Note: the PDK is modified. The flow below ran on IHP SG13G2 with a modified .lib file, in which the cells' delays, pin capacitances and power were randomly rescaled. The results are therefore not those of the original IHP SG13G2. The other PDK files (.lef, .gds, wire RC) are unchanged.

### src/rtl/iq_player_pkg.sv
// Shared types and default sizing for the I/Q sample player.
package iq_player_pkg;

  typedef enum logic [1:0] {
    IDLE,
    RUN,
    DONE
  } player_state_t;

  localparam int DEF_SAMPLE_W = 4;
  localparam int DEF_DEPTH    = 128;

endpackage

### src/rtl/iq_sample_ram.sv
// Sample table: synchronous write, asynchronous read, so a same-edge write
// to the read address is seen by the reader as the old contents.
module iq_sample_ram
  import iq_player_pkg::*;
#(
  parameter int SAMPLE_W = DEF_SAMPLE_W,
  parameter int DEPTH    = DEF_DEPTH,
  parameter int ADDR_W   = $clog2(DEPTH)
) (
  input  logic                  clk,
  input  logic                  wr_en,
  input  logic [ADDR_W-1:0]     wr_addr,
  input  logic [2*SAMPLE_W-1:0] wr_data,
  input  logic [ADDR_W-1:0]     rd_addr,
  output logic [2*SAMPLE_W-1:0] rd_data
);

  localparam logic [ADDR_W:0] DEPTH_L = (ADDR_W + 1)'(DEPTH);

  logic [2*SAMPLE_W-1:0] mem [DEPTH];

  // Addresses beyond DEPTH (non power-of-two tables) are dropped.
  always_ff @(posedge clk) begin
    if (wr_en && ({1'b0, wr_addr} < DEPTH_L)) begin
      mem[wr_addr] <= wr_data;
    end
  end

  assign rd_data = mem[rd_addr];

endmodule

### src/rtl/iq_sample_player.sv
// Programmable I/Q sample source: plays a loadable table with a periodic eoc
// strobe, one-shot or looping, with zero or hold fill between strobes.
module iq_sample_player
  import iq_player_pkg::*;
#(
  parameter int SAMPLE_W = DEF_SAMPLE_W,
  parameter int DEPTH    = DEF_DEPTH,
  parameter int ADDR_W   = $clog2(DEPTH),
  parameter int DIV_W    = 8
) (
  input  logic                clk,
  input  logic                reset_n,
  input  logic                wr_en,
  input  logic [ADDR_W-1:0]   wr_addr,
  input  logic [SAMPLE_W-1:0] wr_i,
  input  logic [SAMPLE_W-1:0] wr_q,
  input  logic                start,
  input  logic                stop,
  input  logic                loop_en,
  input  logic                zero_fill,
  input  logic [ADDR_W:0]     length,
  input  logic [DIV_W-1:0]    period,
  output logic [SAMPLE_W-1:0] i_out,
  output logic [SAMPLE_W-1:0] q_out,
  output logic                eoc,
  output logic                wrap,
  output logic                busy,
  output logic                done,
  output logic [ADDR_W-1:0]   sample_idx
);

  localparam logic [ADDR_W:0] DEPTH_L = (ADDR_W + 1)'(DEPTH);
  localparam logic [ADDR_W:0] ONE_L   = (ADDR_W + 1)'(1);

  player_state_t         state_q, state_d;
  logic [DIV_W-1:0]      div_cnt_q, div_cnt_d;
  logic [ADDR_W-1:0]     idx_q, idx_d;
  logic [ADDR_W:0]       len_q, len_d;
  logic [SAMPLE_W-1:0]   i_q, i_d, q_q, q_d;
  logic                  eoc_q, eoc_d;
  logic                  wrap_q, wrap_d;
  logic                  fin_q, fin_d;
  logic [ADDR_W:0]       eff_len;
  logic                  start_ok;
  logic                  last_sample;
  logic [2*SAMPLE_W-1:0] rd_data;

  iq_sample_ram #(
    .SAMPLE_W(SAMPLE_W),
    .DEPTH   (DEPTH),
    .ADDR_W  (ADDR_W)
  ) u_ram (
    .clk    (clk),
    .wr_en  (wr_en),
    .wr_addr(wr_addr),
    .wr_data({wr_i, wr_q}),
    .rd_addr(idx_q),
    .rd_data(rd_data)
  );

  always_comb begin
    eff_len     = (length > DEPTH_L) ? DEPTH_L : length;
    start_ok    = start && (eff_len != '0);
    last_sample = ({1'b0, idx_q} == (len_q - ONE_L));

    state_d   = state_q;
    div_cnt_d = div_cnt_q;
    idx_d     = idx_q;
    len_d     = len_q;
    i_d       = i_q;
    q_d       = q_q;
    eoc_d     = 1'b0;
    wrap_d    = 1'b0;
    fin_d     = fin_q;

    if (stop) begin
      state_d   = IDLE;
      div_cnt_d = '0;
      idx_d     = '0;
      i_d       = '0;
      q_d       = '0;
      fin_d     = 1'b0;
    end else begin
      case (state_q)
        IDLE, DONE: begin
          i_d = '0;
          q_d = '0;
          if (start_ok) begin
            state_d   = RUN;
            div_cnt_d = '0;
            idx_d     = '0;
            len_d     = eff_len;
            fin_d     = 1'b0;
          end
        end
        RUN: begin
          if (start_ok) begin
            div_cnt_d = '0;
            idx_d     = '0;
            len_d     = eff_len;
            fin_d     = 1'b0;
            if (zero_fill) begin
              i_d = '0;
              q_d = '0;
            end
          end else if (fin_q) begin
            // One-shot tail: DONE is entered one edge after the final strobe.
            state_d   = DONE;
            div_cnt_d = '0;
            idx_d     = '0;
            i_d       = '0;
            q_d       = '0;
            fin_d     = 1'b0;
          end else if (div_cnt_q == period) begin
            eoc_d      = 1'b1;
            {i_d, q_d} = rd_data;
            div_cnt_d  = '0;
            if (last_sample) begin
              idx_d = '0;
              if (loop_en) begin
                wrap_d = 1'b1;
              end else begin
                fin_d = 1'b1;
              end
            end else begin
              idx_d = idx_q + ADDR_W'(1);
            end
          end else begin
            div_cnt_d = div_cnt_q + DIV_W'(1);
            if (zero_fill) begin
              i_d = '0;
              q_d = '0;
            end
          end
        end
        default: state_d = IDLE;
      endcase
    end
  end

  always_ff @(posedge clk) begin
    if (!reset_n) begin
      state_q   <= IDLE;
      div_cnt_q <= '0;
      idx_q     <= '0;
      len_q     <= '0;
      i_q       <= '0;
      q_q       <= '0;
      eoc_q     <= 1'b0;
      wrap_q    <= 1'b0;
      fin_q     <= 1'b0;
    end else begin
      state_q   <= state_d;
      div_cnt_q <= div_cnt_d;
      idx_q     <= idx_d;
      len_q     <= len_d;
      i_q       <= i_d;
      q_q       <= q_d;
      eoc_q     <= eoc_d;
      wrap_q    <= wrap_d;
      fin_q     <= fin_d;
    end
  end

  assign i_out      = i_q;
  assign q_out      = q_q;
  assign eoc        = eoc_q;
  assign wrap       = wrap_q;
  assign busy       = (state_q == RUN);
  assign done       = (state_q == DONE);
  assign sample_idx = idx_q;

endmodule

### config.mk
export PLATFORM = ihp-sg13g2
export DESIGN_NAME = iq_sample_player
export DESIGN_NICKNAME = d
export VERILOG_FILES = /design/src/rtl/iq_player_pkg.sv /design/src/rtl/iq_sample_ram.sv /design/src/rtl/iq_sample_player.sv
export SDC_FILE = /design/constraint.sdc
export NUM_CORES = 1
export LEC_CHECK = 0
export ABC_AREA = 1
export BUFFER_PORTS_ARGS = -buffer_cell sg13g2_buf_4
export CORE_UTILIZATION = 40
export CTS_CLUSTER_DIAMETER = 60
export DETAILED_ROUTE_END_ITERATION = 10
export LIB_FILES = /design/modified/sg13g2_stdcell_typ_1p20V_25C.lib
export PLACE_DENSITY_LB_ADDON = 0.2
export RECOVER_POWER = 50
export SYNTH_ARGS = -nofsm -noshare
export SYNTH_HDL_FRONTEND = slang
export SYNTH_SLANG_ARGS = --single-unit
### constraint.sdc
create_clock -name clk -period 2.7 [get_ports clk]
set_clock_uncertainty 0.15 [all_clocks]
set_input_delay 0.27 -clock clk [delete_from_list [all_inputs] [get_ports clk]]
set_output_delay 0.27 -clock clk [all_outputs]
set_load 0.1 [all_outputs]
### ihp-sg13g2_excerpts/config.mk
# From ihp-sg13g2/config.mk (excerpt)
# The design's config.mk overrides what is set with ?=.
export DONT_USE_CELLS += \
sg13g2_lgcp_1 \
sg13g2_sighold \
sg13g2_slgcp_1 \
sg13g2_dfrbp_2
export CORE_MARGIN ?= 17.5
export PLACE_DENSITY ?= 0.65
export MIN_ROUTING_LAYER    ?= Metal2
export MAX_ROUTING_LAYER    ?= Metal5
### ihp-sg13g2_excerpts/tech.lef
# From ihp-sg13g2/lef/sg13g2_tech.lef (excerpt)
LAYER Metal2
  TYPE ROUTING ;
  DIRECTION VERTICAL ;
  PITCH 0.48 ;
  WIDTH 0.20 ;
END Metal2
LAYER Metal3
  TYPE ROUTING ;
  DIRECTION HORIZONTAL ;
  PITCH 0.42 ;
  WIDTH 0.20 ;
END Metal3
LAYER Metal4
  TYPE ROUTING ;
  DIRECTION VERTICAL ;
  PITCH 0.48 ;
  WIDTH 0.20 ;
END Metal4
LAYER Metal5
  TYPE ROUTING ;
  DIRECTION HORIZONTAL ;
  PITCH 0.42 ;
  WIDTH 0.20 ;
END Metal5
# From ihp-sg13g2/lef/sg13g2_stdcell.lef (excerpt)
SITE CoreSite
  CLASS CORE ;
  SIZE 0.48 BY 3.78 ;
END CoreSite
### ihp-sg13g2_excerpts/setRC.tcl
# From ihp-sg13g2/setRC.tcl (excerpt)
# kohm/um and pF/um, for estimates until the routed wires are extracted.
set_layer_rc -layer Metal2 -resistance 2.53519E-03 -capacitance 1.69121E-04
set_layer_rc -layer Metal3 -resistance 1.54329E-03 -capacitance 1.82832E-04
set_layer_rc -layer Metal4 -resistance 6.31424E-04 -capacitance 1.66454E-04
set_layer_rc -layer Metal5 -resistance 6.84051E-04 -capacitance 8.57431E-05
set_wire_rc -signal -resistance 2.07259E-03 -capacitance 1.73072E-04
set_wire_rc -clock -resistance 2.48603E-03 -capacitance 1.44812E-04
### ihp-sg13g2_excerpts/modified/cells.lib
/* Modified .lib (not the original IHP SG13G2 values) */
/* Excerpt of the modified library that the flow read. It holds, for a selection of cell families,
   the type with the most instances after synthesis of the first run. Some cells of the worst setup
   path after layout of the first run are included. Delay tables are given for some arcs of that
   path, cut to the rows and columns near its slews and loads. Where several tables fit an arc's
   edges, the slowest sets its delay; tables that set no delay on this path are left out. The other
   tables are samples, cut to their first index points. Other cells, attributes and tables are
   omitted. */
/* /design/modified/sg13g2_stdcell_typ_1p20V_25C.lib (modified) */
library (sg13g2_stdcell_typ_1p20V_25C) {
  delay_model : table_lookup;
  capacitive_load_unit (1,pf);
  leakage_power_unit : "1pW";
  time_unit : "1ns";
  voltage_unit : "1V";
  nom_voltage : 1.2;
  power_lut_template (POWER_7x7ds1) {
    variable_1 : input_transition_time;
    variable_2 : total_output_net_capacitance;
  }
  lu_table_template (TIMING_DELAY_7x7ds1) {
    variable_1 : input_net_transition;
    variable_2 : total_output_net_capacitance;
  }
  power_lut_template (passive_POWER_7x1ds1) {
    variable_1 : input_transition_time;
  }
  cell (sg13g2_a21oi_1) {
    area : 9.072;
    cell_leakage_power : 123.635;
    pin (Y) {
      direction : "output";
      function : "!((A1*A2)+B1)";
      max_capacitance : 0.3;
      timing () {
        related_pin : "A1";
        timing_sense : negative_unate;
        timing_type : combinational;
        cell_rise (TIMING_DELAY_7x7ds1) {
          index_1 ("0.0186, 0.0966");
          index_2 ("0.001, 0.0234");
          values ( \
            "0.0337753, 0.128666", \
            "0.0523064, 0.152037" \
          );
        }
      }
    }
    pin (A1) {
      direction : "input";
      capacitance : 0.00250155;
    }
    pin (A2) {
      direction : "input";
      capacitance : 0.00253108;
    }
    pin (B1) {
      direction : "input";
      capacitance : 0.00238898;
    }
  }
  cell (sg13g2_and3_1) {
    area : 12.7008;
    cell_leakage_power : 115.863;
    pin (X) {
      direction : "output";
      function : "(A*B*C)";
      max_capacitance : 0.3;
      timing () {
        related_pin : "A";
        timing_sense : positive_unate;
        timing_type : combinational;
        cell_rise (TIMING_DELAY_7x7ds1) {
          index_1 ("0.0186, 0.0966, 0.174");
          index_2 ("0.001, 0.0234, 0.039");
          values ( \
            "0.0916984, 0.168818, 0.21366", \
            "0.124134, 0.201774, 0.24691", \
            "0.147746, 0.226952, 0.27211" \
          );
        }
      }
    }
    pin (A) {
      direction : "input";
      capacitance : 0.00185108;
    }
    pin (B) {
      direction : "input";
      capacitance : 0.00183552;
    }
    pin (C) {
      direction : "input";
      capacitance : 0.00184141;
    }
  }
  cell (sg13g2_buf_4) {
    area : 14.5152;
    cell_leakage_power : 273.257;
    pin (X) {
      direction : "output";
      function : "A";
      max_capacitance : 1.2;
      timing () {
        related_pin : "A";
        timing_sense : positive_unate;
        timing_type : combinational;
        cell_rise (TIMING_DELAY_7x7ds1) {
          index_1 ("0.0186, 0.0966");
          index_2 ("0.001, 0.0936, 0.156");
          values ( \
            "0.0708627, 0.146472, 0.190494", \
            "0.112562, 0.189354, 0.233147" \
          );
        }
      }
    }
    pin (A) {
      direction : "input";
      capacitance : 0.00373917;
    }
  }
  cell (sg13g2_dfrbpq_1) {
    area : 48.9888;
    cell_leakage_power : 556.462;
    pin (Q) {
      direction : "output";
      function : "IQ";
      max_capacitance : 0.3;
      timing () {
        related_pin : "CLK";
        timing_sense : non_unate;
        timing_type : rising_edge;
        cell_rise (TIMING_DELAY_7x7ds1) {
          index_1 ("0.0186, 0.0966");
          index_2 ("0.001, 0.0234");
          values ( \
            "0.14537, 0.206047", \
            "0.180311, 0.241523" \
          );
        }
      }
    }
    pin (CLK) {
      direction : "input";
      capacitance : 0.00268659;
      internal_power () {
        rise_power (passive_POWER_7x1ds1) {
          index_1 ("0.0186, 0.0966");
          values ( \
            "0.00927931, 0.00895482" \
          );
        }
      }
    }
    pin (D) {
      direction : "input";
      capacitance : 0.00137703;
    }
    pin (RESET_B) {
      direction : "input";
      capacitance : 0.00493406;
    }
    ff (IQ,IQN) {
      clear : "RESET_B'";
      clocked_on : "CLK";
      next_state : "D";
    }
  }
  cell (sg13g2_dlygate4sd3_1) {
    area : 16.3296;
    pin (X) {
      direction : "output";
      function : "A";
      max_capacitance : 0.3;
      timing () {
        related_pin : "A";
        timing_sense : positive_unate;
        timing_type : combinational;
        cell_rise (TIMING_DELAY_7x7ds1) {
          index_1 ("0.0186, 0.0966, 0.174");
          index_2 ("0.001, 0.0234");
          values ( \
            "0.345051, 0.422955", \
            "0.385669, 0.463611", \
            "0.415674, 0.493533" \
          );
        }
      }
    }
    pin (A) {
      direction : "input";
      capacitance : 0.00151677;
    }
  }
  cell (sg13g2_inv_1) {
    area : 5.4432;
    cell_leakage_power : 76.8639;
    pin (Y) {
      direction : "output";
      function : "!(A)";
      max_capacitance : 0.3;
      timing () {
        related_pin : "A";
        timing_sense : negative_unate;
        timing_type : combinational;
        cell_rise (TIMING_DELAY_7x7ds1) {
          index_1 ("0.0186, 0.0966, 0.174");
          index_2 ("0.001, 0.0234, 0.039");
          values ( \
            "0.0125445, 0.0517871, 0.0781636", \
            "0.0242984, 0.0777012, 0.105129", \
            "0.0301702, 0.0982283, 0.128855" \
          );
        }
      }
    }
    pin (A) {
      direction : "input";
      capacitance : 0.00260938;
    }
  }
  cell (sg13g2_nand2_1) {
    area : 7.2576;
    cell_leakage_power : 67.4338;
    pin (Y) {
      direction : "output";
      function : "!(A*B)";
      max_capacitance : 0.3;
      timing () {
        related_pin : "A";
        timing_sense : negative_unate;
        timing_type : combinational;
        cell_fall (TIMING_DELAY_7x7ds1) {
          index_1 ("0.0186, 0.0966");
          index_2 ("0.001, 0.0234, 0.039");
          values ( \
            "0.0183911, 0.0757266, 0.114609", \
            "0.032288, 0.101015, 0.140408" \
          );
        }
      }
      timing () {
        related_pin : "B";
        timing_sense : negative_unate;
        timing_type : combinational;
        cell_fall (TIMING_DELAY_7x7ds1) {
          index_1 ("0.0186, 0.0966, 0.174");
          index_2 ("0.001, 0.0234");
          values ( \
            "0.0213871, 0.0781867", \
            "0.0364136, 0.100687", \
            "0.0451224, 0.119779" \
          );
        }
      }
      internal_power () {
        related_pin : "B";
        rise_power (POWER_7x7ds1) {
          index_1 ("0.0186, 0.0966, 0.174");
          index_2 ("0.001, 0.0234, 0.039");
          values ( \
            "0.00141943, 0.00152679, 0.00150883", \
            "0.00130842, 0.00142773, 0.00143152", \
            "0.00139308, 0.00138286, 0.00140986" \
          );
        }
      }
    }
    pin (A) {
      direction : "input";
      capacitance : 0.00196243;
    }
    pin (B) {
      direction : "input";
      capacitance : 0.00202512;
    }
  }
  cell (sg13g2_nor2_1) {
    area : 7.2576;
    cell_leakage_power : 86.2404;
    pin (Y) {
      direction : "output";
      function : "!(A+B)";
      max_capacitance : 0.3;
    }
    pin (A) {
      direction : "input";
      capacitance : 0.0022197;
    }
    pin (B) {
      direction : "input";
      capacitance : 0.00213091;
    }
  }
  cell (sg13g2_nor4_1) {
    area : 10.8864;
    pin (Y) {
      direction : "output";
      function : "!(A+B+C+D)";
      max_capacitance : 0.3;
      timing () {
        related_pin : "C";
        timing_sense : negative_unate;
        timing_type : combinational;
        cell_rise (TIMING_DELAY_7x7ds1) {
          index_1 ("0.0186, 0.0966");
          index_2 ("0.001, 0.0234, 0.039");
          values ( \
            "0.0644367, 0.240602, 0.361588", \
            "0.0802336, 0.257655, 0.37906" \
          );
        }
      }
    }
    pin (A) {
      direction : "input";
      capacitance : 0.00218033;
    }
    pin (B) {
      direction : "input";
      capacitance : 0.00219219;
    }
    pin (C) {
      direction : "input";
      capacitance : 0.0021698;
    }
    pin (D) {
      direction : "input";
      capacitance : 0.00206779;
    }
  }
  cell (sg13g2_o21ai_1) {
    area : 9.072;
    cell_leakage_power : 145.636;
    pin (Y) {
      direction : "output";
      function : "!((A1+A2)*B1)";
      max_capacitance : 0.3;
      timing () {
        related_pin : "A1";
        timing_sense : negative_unate;
        timing_type : combinational;
        cell_rise (TIMING_DELAY_7x7ds1) {
          index_1 ("0.0186, 0.0966, 0.174");
          index_2 ("0.001, 0.0234");
          values ( \
            "0.0401049, 0.134176", \
            "0.057209, 0.153619", \
            "0.0683304, 0.170259" \
          );
        }
      }
      internal_power () {
        related_pin : "B1";
        rise_power (POWER_7x7ds1) {
          index_1 ("0.0186, 0.0966, 0.174");
          index_2 ("0.001, 0.0234");
          values ( \
            "0.00127734, 0.0016647", \
            "0.00116167, 0.00148667", \
            "0.0012735, 0.00137757" \
          );
        }
      }
    }
    pin (A1) {
      direction : "input";
      capacitance : 0.00269724;
    }
    pin (A2) {
      direction : "input";
      capacitance : 0.00267248;
    }
    pin (B1) {
      direction : "input";
      capacitance : 0.0025677;
    }
  }
  cell (sg13g2_tiehi) {
    area : 7.2576;
    cell_leakage_power : 47.0335;
    pin (L_HI) {
      direction : "output";
      function : "1";
    }
  }
  cell (sg13g2_xnor2_1) {
    area : 14.5152;
    cell_leakage_power : 157.761;
    pin (Y) {
      direction : "output";
      function : "!(A^B)";
      max_capacitance : 0.3;
      timing () {
        related_pin : "B";
        timing_sense : positive_unate;
        timing_type : combinational;
        when : "A";
        cell_rise (TIMING_DELAY_7x7ds1) {
          index_1 ("0.0186, 0.0966");
          index_2 ("0.001, 0.0234");
          values ( \
            "0.0660297, 0.130849", \
            "0.0973211, 0.163602" \
          );
        }
      }
    }
    pin (A) {
      direction : "input";
      capacitance : 0.00494718;
    }
    pin (B) {
      direction : "input";
      capacitance : 0.00447771;
    }
  }
}
The following results are with the modified .lib, not the original.
The excerpt's cells in the synthesized netlist of the first run

Cells by type:

| library cell     | count | area of all instances (µm²) |
|---|---|---|
| nand2_1          | 2,320 | 16,837.6 |
| o21ai_1          | 1,086 | 9,852.2 |
| dfrbpq_1         | 1,067 | 52,271.0 |
| buf_4            | 233   | 3,382.0 |
| inv_1            | 136   | 740.3 |
| nor2_1           | 43    | 312.1 |
| a21oi_1          | 23    | 208.7 |
| xnor2_1          | 9     | 130.6 |
| and3_1           | 2     | 25.4 |
| nor4_1           | 1     | 10.9 |
| tiehi            | 1     | 7.3 |
| other types (19) | 1,522 | 16,735.8 |
| total            | 6,443 | 100,513.9 |

Cell delays on the worst setup path of the routed design of the first run

Loads are pin plus wire capacitance. Wire resistance can move a delay away from a plain table lookup.

Kind: input to register
Input arrival: 0.2700 ns

Arcs:

| library cell  | pins | edges      | wire delay to the input (ns) | input slew (ns) | load (pF) | cell delay (ns) |
|---|---|---|---|---|---|---|
| dlygate4sd3_1 | A->X | rise->rise | 0.0000                       | 0.0000          | 0.0049    | 0.3489 |
| buf_4         | A->X | rise->rise | 0.0000                       | 0.0412          | 0.0054    | 0.0865 |
| xnor2_1       | B->Y | rise->rise | 0.0000                       | 0.0242          | 0.0023    | 0.0722 |
| nand2_1       | B->Y | rise->fall | 0.0000                       | 0.0496          | 0.0035    | 0.0340 |
| dlygate4sd3_1 | A->X | fall->fall | 0.0000                       | 0.0248          | 0.0045    | 0.3747 |
| nor3_1        | C->Y | fall->rise | 0.0000                       | 0.0411          | 0.0020    | 0.0473 |
| dlygate4sd3_1 | A->X | rise->rise | 0.0000                       | 0.0453          | 0.0057    | 0.3753 |
| nand2_1       | B->Y | rise->fall | 0.0001                       | 0.0439          | 0.0218    | 0.0810 |
| dlygate4sd3_1 | A->X | fall->fall | 0.0006                       | 0.0857          | 0.0086    | 0.4224 |
| inv_1         | A->Y | fall->rise | 0.0002                       | 0.0528          | 0.0086    | 0.0331 |
| nand2_1       | A->Y | rise->fall | 0.0001                       | 0.0290          | 0.0070    | 0.0361 |
| nor4_1        | C->Y | fall->rise | 0.0001                       | 0.0425          | 0.0034    | 0.0880 |
| dlygate4sd3_1 | A->X | rise->rise | 0.0000                       | 0.0814          | 0.0028    | 0.3841 |

Arrival time: 2.6548 ns
Data required time: 2.8719 ns
Path slack: 0.2172 ns

The following results are with the modified .lib, not the original.
==> flow_summary.json, run 1 <==
{
  "tritoncts": "done",
  "fin_crit_ns": 2.48,
  "syn_avg_cell_area_um2": 15.6,
  "status": "finished with violations",
  "fanout_violations": 1,
  "nNetsFinal": 8001,
  "synth_seq_cells": 1067,
  "mostFrequentLayoutCells": "nand2_1 (2320), o21ai_1 (1086), dfrbpq_1 (1067), tiehi (1067), nand3_1 (838)",
  "hpwl_um": 174000,
  "max-clock-path-buffers": 4,
  "grt_pass1_vias": 46217,
  "setup.worst_path.class": "in2reg",
  "die-area_um2": 288000,
  "hold_viol_final": 0,
  "yosys_warnings": 1,
  "grt_usage_pct": 10.0,
  "wire_per_inst_um": 28.5,
  "num_vias": 46007,
  "final-setup-viol-count": 0,
  "drv_cap": 0,
  "cp-start-kind": "input pin",
  "routed_wl_um": 229000,
  "grt_remaining_overflow": 0,
  "first_iter_violations": 2327,
  "htree_levels": 5,
  "synthToLayoutAreaGrowth_pct": 15.4,
  "r2r_end": "wrap$_SDFF_PP0_",
  "fmax_ghz": 0.403,
  "slew_headroom_pct": 75.1,
  "powerDensity_nw_per_um2": 316,
  "regToRegSetupSlack_ns": 0.30,
  "dieWidth_um": 536,
  "die_h_um": 536,
  "cts_buffers": 199,
  "grt_max_degree": 17,
  "tightest_slew_ns": 0.624,
  "p_leak_nw": 7420,
  "clkLatencyLatePin_ns": 0.44,
  "portBuffers": 56,
  "peakVddDrop_mv": 13.4,
  "ios": 57,
  "critPathCapture": "wrap$_SDFF_PP0_",
  "violations": "fanout limit",
  "drt-pass1-iter-count": 5,
  "finalMaxSlewViolations": 0,
  "r2r-start": "div_cnt_q[6]$_SDFFE_PP0P_",
  "drc": 0,
  "clkTransAtPathRegs_ns": 0.02,
  "setup_slack_ns": 0.217,
  "mostFrequentLayoutCell": "nand2_1",
  "cts_sinks": 1067,
  "cts_root_buf": "buf_16",
  "yosysSeqAreaShare_pct": 52.0,
  "gp_congestion": 0.498,
  "hp-class": "reg2reg",
  "arrival_ns": 2.65,
  "cp.required_ns": 2.87,
  "preCtsSetupSlack_ns": 0.649,
  "ys.flop_type": "dfrbpq_1",
  "synth.distinct_cells": 30,
  "row_count": 132,
  "drive_gt1_share_pct": 4.75,
  "layout_worst_path_cycle_share_pct": 92.0,
  "tap_cells": 0,
  "viasPerCell": 5.73,
  "rsz0062_at_grt": "no",
  "end_kind": "flip-flop",
  "ff2ff_path_depth": 11,
  "netlist_instances": 6443,
  "critPathLaunch": "period[1]",
  "tns_ns": 0,
  "initial_core_util_pct": 40.2,
  "synth_area_um2": 101000,
  "postRouteAntennaNets": 0,
  "critPathMaxFanout": 3,
  "grt_pass1_wl_um": 338000,
  "antenna_found_initial": 3,
  "coreArea_um2": 250000,
  "n_antenna_cell": 0
}
worst min path at each step:
stage	start	slack [ns]	depth (start not counted)	endpoint
floorplan	u_ram.mem[0][6]$_DFFE_PP_	0.06	2	u_ram.mem[0][6]$_DFFE_PP_
global placement	u_ram.mem[0][2]$_DFFE_PP_	0.07	2	u_ram.mem[0][2]$_DFFE_PP_
detailed placement	u_ram.mem[41][3]$_DFFE_PP_	0.07	2	u_ram.mem[41][3]$_DFFE_PP_
CTS	period[2]	0.02	11	i_out[3]$_SDFFE_PP0P_
global route	wr_i[1]	0.04	4	u_ram.mem[117][5]$_DFFE_PP_
finish	u_ram.mem[113][1]$_DFFE_PP_	0.08	2	u_ram.mem[113][1]$_DFFE_PP_
registers in the layout (all words and copies together), names as in the netlist, named ones only:
| signal | flops |
|---|---|
| u_ram.mem | 1024 |
| div_cnt_q | 8 |
| len_q | 8 |
| sample_idx | 7 |
| i_out | 4 |
| q_out | 4 |
| state_q | 2 |
| eoc | 1 |
| fin_q | 1 |
| wrap | 1 |
metal layers:
layer   GRT usage [%]  up-vias  wire (um)
Metal4          0.213       19       6690
Metal5         0.0153        -        235
Metal2           23.0    21322     114000
Metal3           17.4      830     107000
Metal1              -    23836          -
worst max-delay path, stage by stage:
cell and delay (ns):
dlygate4sd3_1 0.35, buf_4 0.09, xnor2_1 0.07, nand2_1 0.03, dlygate4sd3_1 0.37, nor3_1 0.05
dlygate4sd3_1 0.38, nand2_1 0.08, dlygate4sd3_1 0.42, inv_1 0.03, nand2_1 0.04, nor4_1 0.09
dlygate4sd3_1 0.38
timing repair:
action	in CTS	in global routing
endpoints found under the hold margin	190	0
setup buffers	0	0
setup endpoints to repair	0	0
gates resized for setup	0	0
hold buffers	45	0
logic make-up after synthesis:
logic type	share of synthesized area, %
other cells	0.00722
flops	52.0
simple gates	26.8
compound gates	10.2
xor+xnor	0.202
buf+inv	10.8
cells in the mapped netlist (25+ instances only):
| library cell | number | area, um^2 |
|---|---|---|
| nand2b_1 | 184 | 1670 |
| buf_1 | 116 | 842 |
| buf_2 | 109 | 989 |
| nor3_1 | 25 | 227 |
| buf_8 | 189 | 4460 |
| nor2_1 | 43 | 312 |
| o21ai_1 | 1086 | 9850 |
| nand2_1 | 2320 | 16800 |
| dfrbpq_1 | 1067 | 52300 |
| inv_1 | 136 | 740 |
| nand3_1 | 838 | 7600 |
| buf_4 | 233 | 3380 |
report_power, final:
part           switching, W  internal [W]
logic               0.00110      0.000527
clock network       0.00547       0.00986
registers          0.000347        0.0194
metrics by stage:
step	hold slack, ns	cell area (um^2)	utilization (%)	power [W]	instances
global placement	0.0687	105000	42.1	0.0214	7717
finish	0.0765	116000	46.4	0.0367	8034
global route	0.0413	116000	46.4	0.0378	8034
CTS	0.0224	116000	46.5	0.0368	8034
detailed placement	0.0712	105000	42.1	0.0214	7717
floorplan	0.0621	108000	-	0.0208	7509
layout make-up:
| cell class | count | area [um^2] |
|---|---|---|
| repair buffers | 908 | 7400 |
| multi-input cells | 4572 | 37400 |
| flip-flops and latches | 1067 | 52300 |
| fillers | 15045 | 134000 |
| tie cells | 1067 | 7740 |
| clock buffers | 252 | 10200 |
| clock inverters | 20 | 163 |
| inverters | 148 | 835 |
Power figures use the tool's default switching activity.
==> run 2: changes to the inputs <==
- clock period: 2.7 -> 2.75 ns (I/O delays scaled with it)
The following results are with the modified .lib, not the original.
==> run 2 against run 1 <==
Effect of this change:
- the flow still finishes with violations (fanout limit)
- core utilization barely moved
- via count fell by 0.46%
- sequential cell count did not move
- final cell count barely moved
- critical endpoint is now u_ram.mem[47][5]$_DFFE_PP_
==> flow_summary.json, run 2 (synthesis results as in run 1) <==
{
  "die-area_um2": 288000,
  "ios": 57,
  "synthToLayoutAreaGrowth_pct": 15.4,
  "p_leak_nw": 7430,
  "grt_pass1_vias": 45950,
  "cts_root_buf": "buf_16",
  "postRouteAntennaNets": 0,
  "largest_reg_flops": 1024,
  "mostFrequentLayoutCell": "nand2_1",
  "cp.required_ns": 2.92,
  "tritoncts": "done",
  "grt_remaining_overflow": 0,
  "setup.worst_path.class": "in2reg",
  "n_antenna_cell": 0,
  "violations": "fanout limit",
  "cts_sinks": 1067,
  "die_h_um": 536,
  "portBuffers": 56,
  "hpwl_um": 170000,
  "regMostFlops": "u_ram.mem",
  "layout_worst_path_cycle_share_pct": 91.2,
  "first_iter_violations": 2501,
  "status": "finished with violations",
  "cpPeakStageDelay_ns": 0.48,
  "slowest_stage": "buf_1",
  "drt-pass1-iter-count": 5,
  "cp_top_family": "buffers and inverters",
  "grt_usage_pct": 9.84,
  "initial_core_util_pct": 40.2,
  "tightest_slew_ns": 0.744,
  "multiInputGateArea_um2": 37400,
  "tap_cells": 0,
  "rsz0062_at_grt": "no",
  "mostFrequentLayoutCells": "nand2_1 (2320), o21ai_1 (1086), dfrbpq_1 (1067), tiehi (1067), nand3_1 (838)",
  "hp-class": "reg2reg",
  "peakVddDrop_mv": 27.2,
  "drive_gt1_share_pct": 4.67,
  "cts_buffers": 201,
  "viasPerCell": 5.70,
  "cp-start-kind": "input pin",
  "routed_wl_um": 224000,
  "metal4_wirelength_um": 5170,
  "fmax_ghz": 0.399,
  "drv_cap": 0,
  "wire_per_inst_um": 27.9,
  "antenna_found_initial": 2,
  "cts.repair.resized": 0,
  "fillCellCount": 15022,
  "htree_levels": 5,
  "gp_congestion": 0.459,
  "clkLatencyLatePin_ns": 0.44,
  "tns_ns": 0,
  "critPathMaxFanout": 8,
  "final-setup-viol-count": 0,
  "num_vias": 45796,
  "path_cells": "dlygate4sd3_1 -> dlygate4sd2_1 -> nand2_1 -> dlygate4sd3_1 -> nor3_1 -> buf_1 -> buf_2 -> nand2_1 -> buf_1 -> o21ai_1",
  "final_cells": 8030,
  "slew_headroom_pct": 70.3,
  "top_regs": "u_ram.mem x1024, div_cnt_q x8, len_q x8",
  "placed_cells": 7706,
  "fanout_violations": 1,
  "fin_crit_ns": 2.51,
  "grt_pass1_wl_um": 332000,
  "coreArea_um2": 250000,
  "dieWidth_um": 536,
  "metal2Wirelength_um": 114000,
  "finalMaxSlewViolations": 0,
  "regArea_um2": 52300,
  "nNetsFinal": 7997,
  "critical_path_buf_inv_count": 6,
  "arrival_ns": 2.68,
  "end_kind": "flip-flop",
  "max-clock-path-buffers": 4,
  "powerDensity_nw_per_um2": 310,
  "dr_wl_metal3_um": 104000,
  "grt_max_degree": 17,
  "drc": 0,
  "row_count": 132,
  "hold_viol_final": 0,
  "clkTransAtPathRegs_ns": 0.02
}
-- run 2: cell types whose count changed in the layout (fill, tap and decap cells not counted) --
cell           before  now
dlygate4sd3_1      45   50
nor2_1             43   44
buf_8              13   15
nor2_2             12   11
buf_2              68   60
inv_4               7    8
buf_16            214  213
buf_1             782  779
-- run 2: repair_timing --
item,4_1_cts,5_1_grt
setup buffers,0,0
hold endpoints to repair,183,0
hold buffers,50,0
-- run 2: area by class of cell --
type | count | area share [%]
flip-flops and latches | 1067 | 45.1
clock inverters | 21 | 0.150
inverters | 148 | 0.720
tie cells | 1067 | 6.68
repair buffers | 902 | 6.37
clock buffers | 253 | 8.79
multi-input cells | 4572 | 32.2
-- run 2: worst register-to-register path: cells and delay by family (launching register included) --
family                 cells  stage delay (ns)
buffers and inverters      5             1.18
flip-flops                 1             0.17
AND/OR/NAND/NOR            8             0.38
AO/OA/AOI/OAI              1             0.04
XOR/XNOR                   1             0.09
-- run 2: per-layer routing --
layer	track usage, %	share of wire [%]	vias to the layer above
Metal1	-	-	23831
Metal4	0.0557	2.3	14
Metal5	0	0.082	-
Metal3	16.8	47	795
Metal2	22.9	51	21156
-- run 2: power by group --
part / switching, W / internal, W
registers: 0.000329 / 0.0190
logic: 0.00106 / 0.000518
clock network: 0.00537 / 0.00968
-- run 2: worst paths after layout --
path                                            startpoint                          to  slack, ns  cells after the start
worst max-delay path                            wr_addr[0]  u_ram.mem[47][5]$_DFFE_PP_       0.24                     10
worst min-delay path            u_ram.mem[70][1]$_DFFE_PP_  u_ram.mem[70][1]$_DFFE_PP_       0.08                      2
worst max register to register   div_cnt_q[6]$_SDFFE_PP0P_       q_out[1]$_SDFFE_PP0P_       0.61                     15
worst min register to register  u_ram.mem[70][1]$_DFFE_PP_  u_ram.mem[70][1]$_DFFE_PP_       0.08                      2
-- run 2: metrics by stage --
stage	util, %	setup WS (ns)	hold slack (ns)	cell area [um^2]	power [W]
2_1_floorplan	-	1.46	0.0621	108000	0.0204
3_3_place_gp	42.0	0.671	0.0690	105000	0.0210
3_5_place_dp	42.0	0.685	0.0713	105000	0.0210
4_1_cts	46.5	0.505	0.00624	116000	0.0361
5_1_grt	46.4	0.230	0.0335	116000	0.0370
6_report	46.4	0.241	0.0768	116000	0.0360
==> run 3: changes to the inputs <==
- CORE_ASPECT_RATIO: default -> 2
The following results are with the modified .lib, not the original.
==> run 3 against run 2 <==
Effect of this change:
- the run still ends with fanout limit unresolved
- routed wire length rose by 11%
- combinational power rose by 3%
- die area rose by 0.74%
- final cell count fell by 0.68%
- critical path type unchanged
- clock power fell by 9.9%
- sequential cell count did not move
- non-clock buffer count rose by 17
- first-iteration DRC count rose by 46%
- sequential power barely moved
- sequential share of layout area rose by 0.52 points
- global-route usage rose by 1.0 points
- largest power group unchanged
- register-to-register slack got worse by 0.23 ns
==> flow_summary.json, run 3 (synthesis results as in run 1) <==
{
  "clkTransAtPathRegs_ns": 0.02,
  "slew_headroom_pct": 61.7,
  "drive_gt1_share_pct": 3.86,
  "hp-class": "reg2reg",
  "grt_pass1_wl_um": 358000,
  "hold_buffers": 52,
  "placed_cells": 7721,
  "synthToLayoutAreaGrowth_pct": 14.0,
  "layout_worst_path_cycle_share_pct": 89.9,
  "tap_cells": 0,
  "first_iter_violations": 3656,
  "die-area_um2": 290000,
  "cts_sinks": 1067,
  "setup_slack_ns": 0.277,
  "mostFrequentLayoutCells": "nand2_1 (2320), o21ai_1 (1086), dfrbpq_1 (1067), tiehi (1067), nand3_1 (838)",
  "regMostFlops": "u_ram.mem",
  "cts_buffers": 185,
  "ios": 57,
  "finalMaxSlewViolations": 0,
  "cp.required_ns": 2.92,
  "peakVddDrop_mv": 28.8,
  "post_dp_cell_area_um2": 105000,
  "wire_per_inst_um": 31.2,
  "setup.worst_path.class": "in2reg",
  "arrival_ns": 2.64,
  "status": "finished with violations",
  "p_clk_share_pct": 39.3,
  "grt_remaining_overflow": 0,
  "coreArea_um2": 250000,
  "path_cells": "dlygate4sd3_1 -> buf_1 -> nand2b_1 -> dlygate4sd3_1 -> nor3_1 -> buf_2 -> buf_1 -> nand2_1 -> buf_1 -> buf_1 -> o21ai_1",
  "rsz0062_at_grt": "no",
  "cts_setup_buffers": 0,
  "design_area_um2": 115000,
  "swShare_pct": 18.9,
  "mostFrequentLayoutCell": "nand2_1",
  "postRouteAntennaNets": 0,
  "preCtsSetupSlack_ns": 0.327,
  "grt_pass1_vias": 45356,
  "fin_crit_ns": 2.47,
  "row_count": 187,
  "p_comb_share_pct": 4.7,
  "routed_wl_um": 249000,
  "fillCellCount": 15378,
  "drv_cap": 0,
  "fanout_violations": 1,
  "drt-pass1-iter-count": 5,
  "cts.repair.resized": 0,
  "final_cells": 7975,
  "cp-start-kind": "input pin",
  "largest_reg_flops": 1024,
  "powerDensity_nw_per_um2": 302,
  "violations": "fanout limit",
  "p_seq_share_pct": 56.0,
  "power_switching_w": 0.00653,
  "intPower_w": 0.0280,
  "p_leak_nw": 7430,
  "critPathMaxFanout": 8,
  "top_regs": "u_ram.mem x1024, div_cnt_q x8, len_q x8",
  "hold_viol_final": 0,
  "final-setup-viol-count": 0,
  "antenna_found_initial": 3,
  "crit_top_cell": "buf_1",
  "gp_congestion": 0.521,
  "portBuffers": 56,
  "end_kind": "flip-flop",
  "slowest_stage": "dlygate4sd3_1",
  "drc": 0,
  "grt_usage_pct": 10.9,
  "die_h_um": 744,
  "tritoncts": "done",
  "clkLatencyLatePin_ns": 0.45,
  "grt_max_degree": 17,
  "whs_ns": 0.0767,
  "cpPeakStageDelay_ns": 0.40,
  "n_antenna_cell": 0,
  "tightest_slew_ns": 0.961,
  "viasPerCell": 6.07,
  "nNetsFinal": 7998,
  "initial_core_util_pct": 40.2,
  "tns_ns": 0,
  "dieWidth_um": 389,
  "hpwl_um": 195000,
  "htree_levels": 5,
  "num_vias": 48442,
  "fmax_ghz": 0.404,
  "cts_root_buf": "buf_16",
  "max-clock-path-buffers": 4
}
## run 3: per-stage QoR
stage	util, %	power (W)
3_5_place_dp	42.0	0.0211
3_3_place_gp	42.0	0.0210
2_1_floorplan	-	0.0204
4_1_cts	45.9	0.0346
5_1_grt	45.8	0.0356
6_report	45.8	0.0346
## run 3: path summary, 6_finish.rpt
path / end / cells after the start / slack (ns) / startpoint
max reg2reg: fin_q$_SDFFE_PP0P_ / 13 / 0.38 / div_cnt_q[7]$_SDFFE_PP0P_
min: u_ram.mem[53][3]$_DFFE_PP_ / 2 / 0.08 / u_ram.mem[53][3]$_DFFE_PP_
min reg2reg: u_ram.mem[53][3]$_DFFE_PP_ / 2 / 0.08 / u_ram.mem[53][3]$_DFFE_PP_
max: u_ram.mem[62][1]$_DFFE_PP_ / 11 / 0.28 / wr_addr[0]
## run 3: layer usage
layer / track usage, % / part of all wire, % / wire (um)
Metal3: 13.8 / 36 / 88600
Metal5: 0 / 0.042 / 105
Metal2: 30.3 / 57 / 141000
Metal4: 1.08 / 7.7 / 19200
## run 3: power groups by stage
stage	Combinational, W	Clock [W]	Sequential (W)
after global placement	0.00152	0	0.0195
after detailed placement	0.00155	0	0.0195
final	0.00162	0.0136	0.0194
after global routing	0.00188	0.0143	0.0194
after floorplan	0.00105	0	0.0193
after CTS	0.00160	0.0137	0.0194
## run 3: final cells by class
class,count,area [um^2],area share [%]
clock inverter,3,21.8,0.0190
multi-input combinational,4572,37400,32.6
inverter,148,835,0.728
timing repair buffer,919,7520,6.56
tie,1067,7740,6.76
sequential,1067,52300,45.6
clock buffer,199,8880,7.75
## run 3: critical path: cells and delay by family
kind,cells,cell delay (ns)
and+or+nand+nor,3,0.54
buffers and inverters,7,1.76
AOI/OAI and AO/OA,1,0.06
